`src/rtl/win_buf_reader_pkg.sv`:
```
// Shared definitions for the window buffer reader: default geometry,
// FSM state encoding and a small bank-decode helper.
package win_buf_reader_pkg;

    localparam int ADDR_W_DEF = 12;
    localparam int RD_LAT_DEF = 2;

    typedef enum logic [1:0] {
        ST_IDLE  = 2'd0,
        ST_RUN   = 2'd1,
        ST_DRAIN = 2'd2
    } state_t;

    // One-hot pulse vector for a bank index.
    function automatic logic [1:0] bank_onehot(input logic bank);
        return bank ? 2'b10 : 2'b01;
    endfunction

endpackage

```
`src/rtl/win_buf_reader_bank_tracker.sv`:
```
// Full/empty tracking for the two ping-pong image buffers.
// A fill that lands on a bank in the same cycle as its release keeps the bank
// full, because the loader has already refilled it.
module win_bank_tracker (
    input  logic       i_clk,
    input  logic       i_rst,
    input  logic [1:0] i_fill_done,
    input  logic [1:0] i_release,
    output logic [1:0] o_bank_full,
    output logic       o_ovf_err
);

    logic [1:0] r_bank_full;
    logic       r_ovf_err;

    // Set on fill, clear on release (set wins), sticky overflow on refill of a full bank.
    always_ff @(posedge i_clk or posedge i_rst) begin
        if (i_rst) begin
            r_bank_full <= 2'b00;
            r_ovf_err   <= 1'b0;
        end else begin
            r_bank_full <= (r_bank_full & ~i_release) | i_fill_done;
            if (|(i_fill_done & r_bank_full)) begin
                r_ovf_err <= 1'b1;
            end
        end
    end

    assign o_bank_full = r_bank_full;
    assign o_ovf_err   = r_ovf_err;

endmodule

```
`src/rtl/win_buf_reader.sv`:
```
// Window buffer reader: converts accepted (loc_x, loc_y) window requests into
// reads of the current ping-pong bank, strobes the output FIFO RD_LAT cycles
// later, and hands each bank back to the loader once its block is consumed.
module win_buf_reader
    import win_buf_reader_pkg::*;
#(
    parameter int ADDR_W = ADDR_W_DEF,
    parameter int RD_LAT = RD_LAT_DEF
) (
    input  logic              i_clk,
    input  logic              i_reset,
    input  logic              i_req_valid,
    output logic              o_ready,
    input  logic [15:0]       i_loc_x,
    input  logic [15:0]       i_loc_y,
    input  logic              i_new_block,
    input  logic              i_read_finish,
    input  logic [15:0]       i_row_stride,
    input  logic              i_fifo_amfull,
    input  logic [1:0]        i_bank_fill_done,
    output logic [1:0]        o_bank_release,
    output logic              o_buf_rd_en,
    output logic [ADDR_W-1:0] o_buf_addr,
    output logic              o_use_select,
    output logic              o_use_read,
    output logic [15:0]       o_blk_cnt,
    output logic              o_ovf_err
);

    localparam int CNT_W = (RD_LAT > 1) ? $clog2(RD_LAT) : 1;
    localparam logic [CNT_W-1:0] DRAIN_LOAD = CNT_W'(RD_LAT - 1);

    state_t            r_state;
    logic              r_cur_bank;
    logic [15:0]       r_blk_cnt;
    logic [CNT_W-1:0]  r_drain_cnt;
    logic [RD_LAT-1:0] r_rd_pipe;

    logic        w_accept;
    logic        w_drain_exit;
    logic [31:0] w_prod;
    logic [1:0]  w_bank_full;
    logic        w_unused_bits;

    win_bank_tracker u_bank_tracker (
        .i_clk       (i_clk),
        .i_rst       (i_reset),
        .i_fill_done (i_bank_fill_done),
        .i_release   (o_bank_release),
        .o_bank_full (w_bank_full),
        .o_ovf_err   (o_ovf_err)
    );

    // The read is issued in the accept cycle, so RD_LAT counts from here.
    assign o_ready      = (r_state == ST_RUN) && !i_fifo_amfull;
    assign w_accept     = o_ready && i_req_valid;
    assign w_prod       = ({16'd0, i_loc_x} * {16'd0, i_row_stride}) + {16'd0, i_loc_y};
    assign o_buf_rd_en  = w_accept;
    assign o_buf_addr   = w_accept ? w_prod[ADDR_W-1:0] : '0;
    assign w_drain_exit = (r_state == ST_DRAIN) && (r_drain_cnt == '0);
    assign o_bank_release = w_drain_exit ? bank_onehot(r_cur_bank) : 2'b00;
    assign o_use_select = r_cur_bank;
    assign o_use_read   = r_rd_pipe[RD_LAT-1];
    assign o_blk_cnt    = r_blk_cnt;

    // new_block is status only; high product bits fall outside the bank.
    assign w_unused_bits = ^{i_new_block, w_prod[31:ADDR_W]};

    // Block sequencing: wait for a full bank, read it, drain the read pipe, release.
    always_ff @(posedge i_clk or posedge i_reset) begin
        if (i_reset) begin
            r_state     <= ST_IDLE;
            r_cur_bank  <= 1'b0;
            r_blk_cnt   <= 16'd0;
            r_drain_cnt <= '0;
        end else begin
            case (r_state)
                ST_IDLE: begin
                    if (w_bank_full[r_cur_bank]) begin
                        r_state <= ST_RUN;
                    end
                end
                ST_RUN: begin
                    if (w_accept && i_read_finish) begin
                        r_state     <= ST_DRAIN;
                        r_drain_cnt <= DRAIN_LOAD;
                    end
                end
                ST_DRAIN: begin
                    if (r_drain_cnt == '0) begin
                        r_state    <= ST_IDLE;
                        r_cur_bank <= ~r_cur_bank;
                        r_blk_cnt  <= r_blk_cnt + 16'd1;
                    end else begin
                        r_drain_cnt <= r_drain_cnt - 1'b1;
                    end
                end
                default: begin
                    r_state <= ST_IDLE;
                end
            endcase
        end
    end

    // Delay line aligning the FIFO write strobe with buffer read data.
    always_ff @(posedge i_clk or posedge i_reset) begin
        if (i_reset) begin
            r_rd_pipe <= '0;
        end else begin
            r_rd_pipe[0] <= w_accept;
            for (int i = 1; i < RD_LAT; i++) begin
                r_rd_pipe[i] <= r_rd_pipe[i-1];
            end
        end
    end

endmodule

```
`config.mk`:
```
export PLATFORM = asap7
export DESIGN_NAME = win_buf_reader
export DESIGN_NICKNAME = d
export VERILOG_FILES = /design/src/rtl/win_buf_reader_pkg.sv /design/src/rtl/win_buf_reader_bank_tracker.sv /design/src/rtl/win_buf_reader.sv
export SDC_FILE = /design/constraint.sdc
export NUM_CORES = 1
export LEC_CHECK = 0
export ABC_AREA = 1
export BUFFER_PORTS_ARGS = -buffer_cell BUFx2_ASAP7_75t_R
export CELL_PAD_IN_SITES_DETAIL_PLACEMENT = 1
export CELL_PAD_IN_SITES_GLOBAL_PLACEMENT = 1
export CORE_MARGIN = 1.5
export CORE_UTILIZATION = 40
export CORNER = BC
export CTS_BUF_LIST = BUFx4_ASAP7_75t_R
export DETAILED_ROUTE_END_ITERATION = 16
export HOLD_SLACK_MARGIN = 10.0
export MAX_ROUTING_LAYER = M5
export PLACE_DENSITY = 0.83
export RECOVER_POWER = 50
export SETUP_SLACK_MARGIN = 30.0
export SLEW_MARGIN = 40
export SYNTH_ARGS = -nofsm -noshare
export SYNTH_HDL_FRONTEND = slang
export SYNTH_SLANG_ARGS = --single-unit
```
`constraint.sdc`:
```
# times in ps, capacitances in fF
create_clock -name i_clk -period 527 [get_ports i_clk]
set_input_delay 79.05 -clock i_clk [delete_from_list [all_inputs] [get_ports i_clk]]
set_output_delay 79.05 -clock i_clk [all_outputs]
set_load 3 [all_outputs]
```
# Word-level counts from Yosys, hierarchy flattened
# Cells that the tools add are included.
# op_classes
magnitude_cmp,1
reduce_logical,11
n_mul,1
n_mux,12
addsub,3
bitwise_logic,6
eq_ne,5
# op_table
operator,n
"adder 16 x 1 -> 16 bit, second input constant",1
multiplier 16 x 16 -> 12 bit,1
adder 12 bit,1
two-way mux 12 bit,1
two-way mux 2 bit,5
case mux 2 bit (3 select lines),1
AND 2 bit,2
logical AND 1 bit,4
two-way mux 1 bit,4
"!= test 2 bit, second input constant",2
AND reduction 2 bit,2
AND reduction 3 bit,1
"== test 2 x 1 -> 1 bit, second input constant",1
"== test 2 bit, second input constant",1
logical NOT 2 bit,1
"< comparator 1 x 2 -> 1 bit, second input constant",1
"!= test 2 x 1 -> 1 bit, second input constant",1
NOT 1 bit,2
NOT 2 bit,1
OR 2 bit,1
case mux 1 bit (2 select lines),1
nonzero test 2 bit,1
OR reduction 2 bit,1
logical NOT 1 bit,1
"subtractor 1 bit, second input constant",1
# totals
ff_bits,25
wordCells,46
out_inout_bits,35
input_bits,56

# Depth between registers and ports, before layout
# depth
ltp_word,6
ltp_mapped,18
mapped_depth_nobuf,17

# Hierarchy
# From an unflattened synthesis, not the netlist that was laid out.
# hier_totals
cells_unflattened,441
area_unflattened_um2,54.544
# modules_own_cells
mod,seq_area_each_um2,area_each_um2,instances,cells_each
win_buf_reader,8.340,52.415,1,426
win_bank_tracker,1.137,2.129,1,15

# Worst setup path after synthesis
# Ideal clock, no wire load.
# synth_timing
kind,input port to output port
startpoint,in i_row_stride[1]
endpoint,out o_buf_addr[9]
n_path_buf,2
arrival_ps,490.6
required_ps,448.0
stages,14
path_slack_ps,-42.7
cell_sequence,BUFx2 AND2x2 FAx1 FAx1 FAx1 AOI21x1 FAx1 BUFx2 INVx1 NAND2x1 AOI21x1 AO21x1 AND2x2 NOR2x1
# synth_via
elab_chain_cells,3
# synth_lines
element,line_no,rtl
start: declaration,win_buf_reader.sv:18,"input logic [15:0] i_row_stride,"
multiplier 16 x 16 -> 12 bit,win_buf_reader.sv:57,"assign w_prod = ({16'd0, i_loc_x} * {16'd0, i_row_stride}) + {16'd0, i_loc_y};"
adder 12 bit,win_buf_reader.sv:57,
two-way mux 12 bit,win_buf_reader.sv:59,assign o_buf_addr = w_accept ? w_prod[ADDR_W-1:0] : '0;
end: declaration,win_buf_reader.sv:23,"output logic [ADDR_W-1:0] o_buf_addr,"
# Every way passes these cells.

# Worst setup path after layout
# layout_timing
startpoint,in i_row_stride[0]
endpoint,out o_buf_addr[11]
# The elaborated chain is that of the path after synthesis.

==> run_results.csv <==
group,metric,value,unit
layout,postLayoutCellArea,78.8,sq um
worst_setup_path,worstPathCellList,"BUFx12f -> AND2x4 -> FAx1 -> FAx1 -> BUFx3 -> FAx1 -> INVx1 -> FAx1 -> INVx1 -> FAx1 -> BUFx3 -> AND2x4 -> NOR2x2 -> INVx3 -> AOI21x1 -> BUFx6f -> NAND3x2 -> NAND3x1 -> AOI21x1 -> BUFx3",
worst_setup_path,crit_path_end_kind,"output pin",
route,drt_wl_total,1350,um
floorplanning,core.rowCount,44,
synthesis,syn_area,57.7,sq um
worst_setup_path,required,448,ps
synthesis,asyncSetResetFlopFracSynth,100,%
clock_network,cts_sinks,25,
worst_setup_path,crit_fanout,5,
hold_path,whs_endpoint,"r_rd_pipe[1]",
synthesis,synthMostInstantiatedCell,"INVx1",
floorplanning,initial_core_util,40.5,%
worst_setup_path,critPathKind,"in2out",
place,place_hpwl,1160,um
synthesis,synth-seq-cells,25,
synthesis,postSynthCellCount,479,
clock_network,cts_buffer_depth,2,
synthesis,synth.avg_cell_area,0.120,sq um
worst_setup_path,r2r_end,"o_blk_cnt[13]",
route,drt_iter0_drc,95,
worst_setup_path,r2r_setup_slack,279,ps
synthesis,synth_warnings,1,
route,avgRoutedWirePerCell,1.78,um
power,p_leak,54.9,nW
layout,synthToLayoutAreaGrowth,36.5,%
layout,drive_gt1_share,48.7,%
grt,grt_usage,9.66,%
hold_path,hold_class,"reg2reg",
floorplanning,die_y,15.0,um
layout,n_antenna_cell,0,
worst_setup_path,worst_path_most_repeated_cell,"FAx1",
worst_setup_path,cp.arrival,486,ps
synthesis,synth_area_leader_cell,"DFFASRHQNx1",
clock_network,cts_tree,"built",
worst_setup_path,worst_path_max_delay_cell,"FAx1",
sta,max_freq,1770,MHz
sta,fin_crit_sh,107,%
route,ant_nets,0,
clock_network,insertion_delay,40,ps
flow_run,maxCapViolations,0,
floorplanning,io_pins,91,
sta,setup_viol,5,
synthesis,synth_flop_cell,"DFFASRHQNx1",
grt,first_global_vias,4727,
sta,whs,31.7,ps
clock_network,cts_buffers,3,
synthesis,yosysTopAreaCellShare,16.4,%
power,total_power,0.00104,W
sta,fin_crit,565,ps
layout,nets,771,
grt,grt_pass1_wl,2250,um
route,drcViolationCount,0,
outcome,violations,"setup timing",
sta,fin_tns_setup,-161,ps
sta,grt_setup_unrepaired,"true",
place,gp_congestion,0.606,
clock_network,cts-htree-levels,1,
place,portBuffers,77,
power,peakVddDrop,4.10,mV
grt,grt_max_degree,26,
sta,finClkSkew,2.11,ps
worst_setup_path,crit_path_start_kind,"primary input",
route,drtPass1Iterations,2,
hold_path,min_path_cells,1,
floorplanning,core_area,142,sq um
synthesis,synth_common_cells,"INVx1, AND2x2, XOR2x2, NAND2x1, FAx1",
route,vias,4434,
clock_network,ctsRootBufferMaster,"BUFx4",
sta,finalMaxSlewViolations,0,
floorplanning,die_x,15.0,um
route,vias_per_cell,5.85,
synthesis,synth_cell_types,32,
power,powerDensity,13200,nW/um^2
worst_setup_path,cpPeakStageDelay,52,ps
worst_setup_path,reg2reg_depth,7,
sta,slew_headroom,52.6,%
sta,worstMarginPinSlew,152,ps
sta,fin_ws,-38.3,ps
grt,overflow,0,
place,postPlaceCellArea,73.6,sq um
outcome,status,"finished with violations",
synthesis,ys_top_cells_by_area,"DFFASRHQNx1, FAx1, XOR2x2, AND2x2, NAND2x1",
sta,hold_viol_final,0,
synthesis,yosysSeqAreaShare,16.4,%
hold_path,worstHoldStart,"r_rd_pipe[0]",
worst_setup_path,r2r-start,"r_state[1]",
clock_network,clk_pin_slew,19,ps
floorplanning,die_area,225,sq um
-- per-layer routing --
| metal | wire [um] | vias up | track usage [%] |
|---|---|---|---|
| M4 | 71 | 30 | 1.07 |
| M2 | 494 | 2519 | 15.8 |
| M7 | 0 | - | - |
| M6 | 0 | 0 | - |
| M3 | 743 | 170 | 17.2 |
| M5 | 38 | 0 | 1.44 |
| M1 | - | 1715 | - |
-- metrics by stage --
step	setup WS (ps)	util, %	cells
2_1_floorplan	-17.6	-	503
3_3_place_gp	-55.7	51.7	737
3_5_place_dp	-64.2	51.7	737
4_1_cts	-40.6	54.8	754
5_1_grt	-56.9	55.3	758
6_report	-38.3	55.3	758
-- how the worst max path moves through the flow --
stage                          from        endpoint  slack [ps]  cells after the start
floorplan           i_row_stride[1]   o_buf_addr[9]         -18                     14
global placement    i_row_stride[1]  o_buf_addr[11]         -56                     16
detailed placement  i_row_stride[1]  o_buf_addr[11]         -64                     16
CTS                 i_row_stride[1]  o_buf_addr[11]         -41                     18
global route        i_row_stride[0]  o_buf_addr[11]         -57                     20
finish              i_row_stride[0]  o_buf_addr[11]         -38                     20
-- timing repair --
| item | 4_1_cts | 5_1_grt |
|---|---|---|
| hold endpoints to repair | 0 | 0 |
| setup buffers | 13 | 4 |
| resized for setup | 63 | 8 |
| pin swaps | 37 | 30 |
| endpoints found under the setup margin | 6 | 6 |
| hold buffers | 0 | 0 |
-- worst max-delay path: cells and delay by family --
| kind | cells | cell delay (ps) |
|---|---|---|
| buffers and inverters | 8 | 119 |
| adder cells (fa/ha/maj) | 5 | 203 |
| AO/OA/AOI/OAI | 2 | 22 |
| AND/OR/NAND/NOR | 5 | 59 |
-- flip-flops by register name (all words and copies together), names as in the netlist --
name,cells
u_bank_tracker.o_ovf_err,1
r_drain_cnt,1
u_bank_tracker.o_bank_full,2
o_use_select,1
r_state,2
o_blk_cnt,16
r_rd_pipe,2
-- cell usage in the layout, fill, tap and decap left out, types with 3 or more instances in the layout --
master	netlist	routed
AND3x1	16	14
INVx1	86	82
OAI21x1	26	26
TIEHIx1	1	25
BUFx4	0	4
XNOR2x2	6	6
XOR2x2	52	52
OR4x1	3	3
AO21x1	9	9
DFFASRHQNx1	25	25
AND2x4	2	17
NOR2x2	2	6
BUFx2	11	64
BUFx12f	0	6
NAND2x2	4	6
BUFx6f	3	19
AOI21x1	29	29
BUFx3	1	90
OA21x2	4	4
NAND2x1	49	47
FAx1	44	44
NOR2x1	33	29
AND2x2	57	42
-- final cells by class --
type                    instances  area, sq um
repair buffers                179         16.9
tie cells                      25         1.09
fillers                      1045         63.7
multi-input cells             351         44.5
inverters                      86         3.86
clock buffers                   4        0.408
flip-flops and latches         25         9.48
well taps                      88         2.57
-- cells by family (layout without fill, tap and decap cells) --
logic type,count (synthesis),after routing,share of synthesized area (%)
compound gates,73,73,14.4
xor+xnor,59,59,16.4
fa+ha+maj,46,46,16.0
buf+inv,102,269,9.02
flops,25,25,16.4
other cells,1,25,0.0758
simple gates,173,173,27.7
-- power by group --
part	total [W]	switching, W	leakage, nW	internal (W)
registers	0.0000679	0.00000770	2.67	0.0000602
clock network	0.0000384	0.0000202	0.304	0.0000182
logic	0.000935	0.000452	51.9	0.000483
total	0.00104	0.000480	54.9	0.000561
No activity file was read; power rests on OpenSTA's default activity.
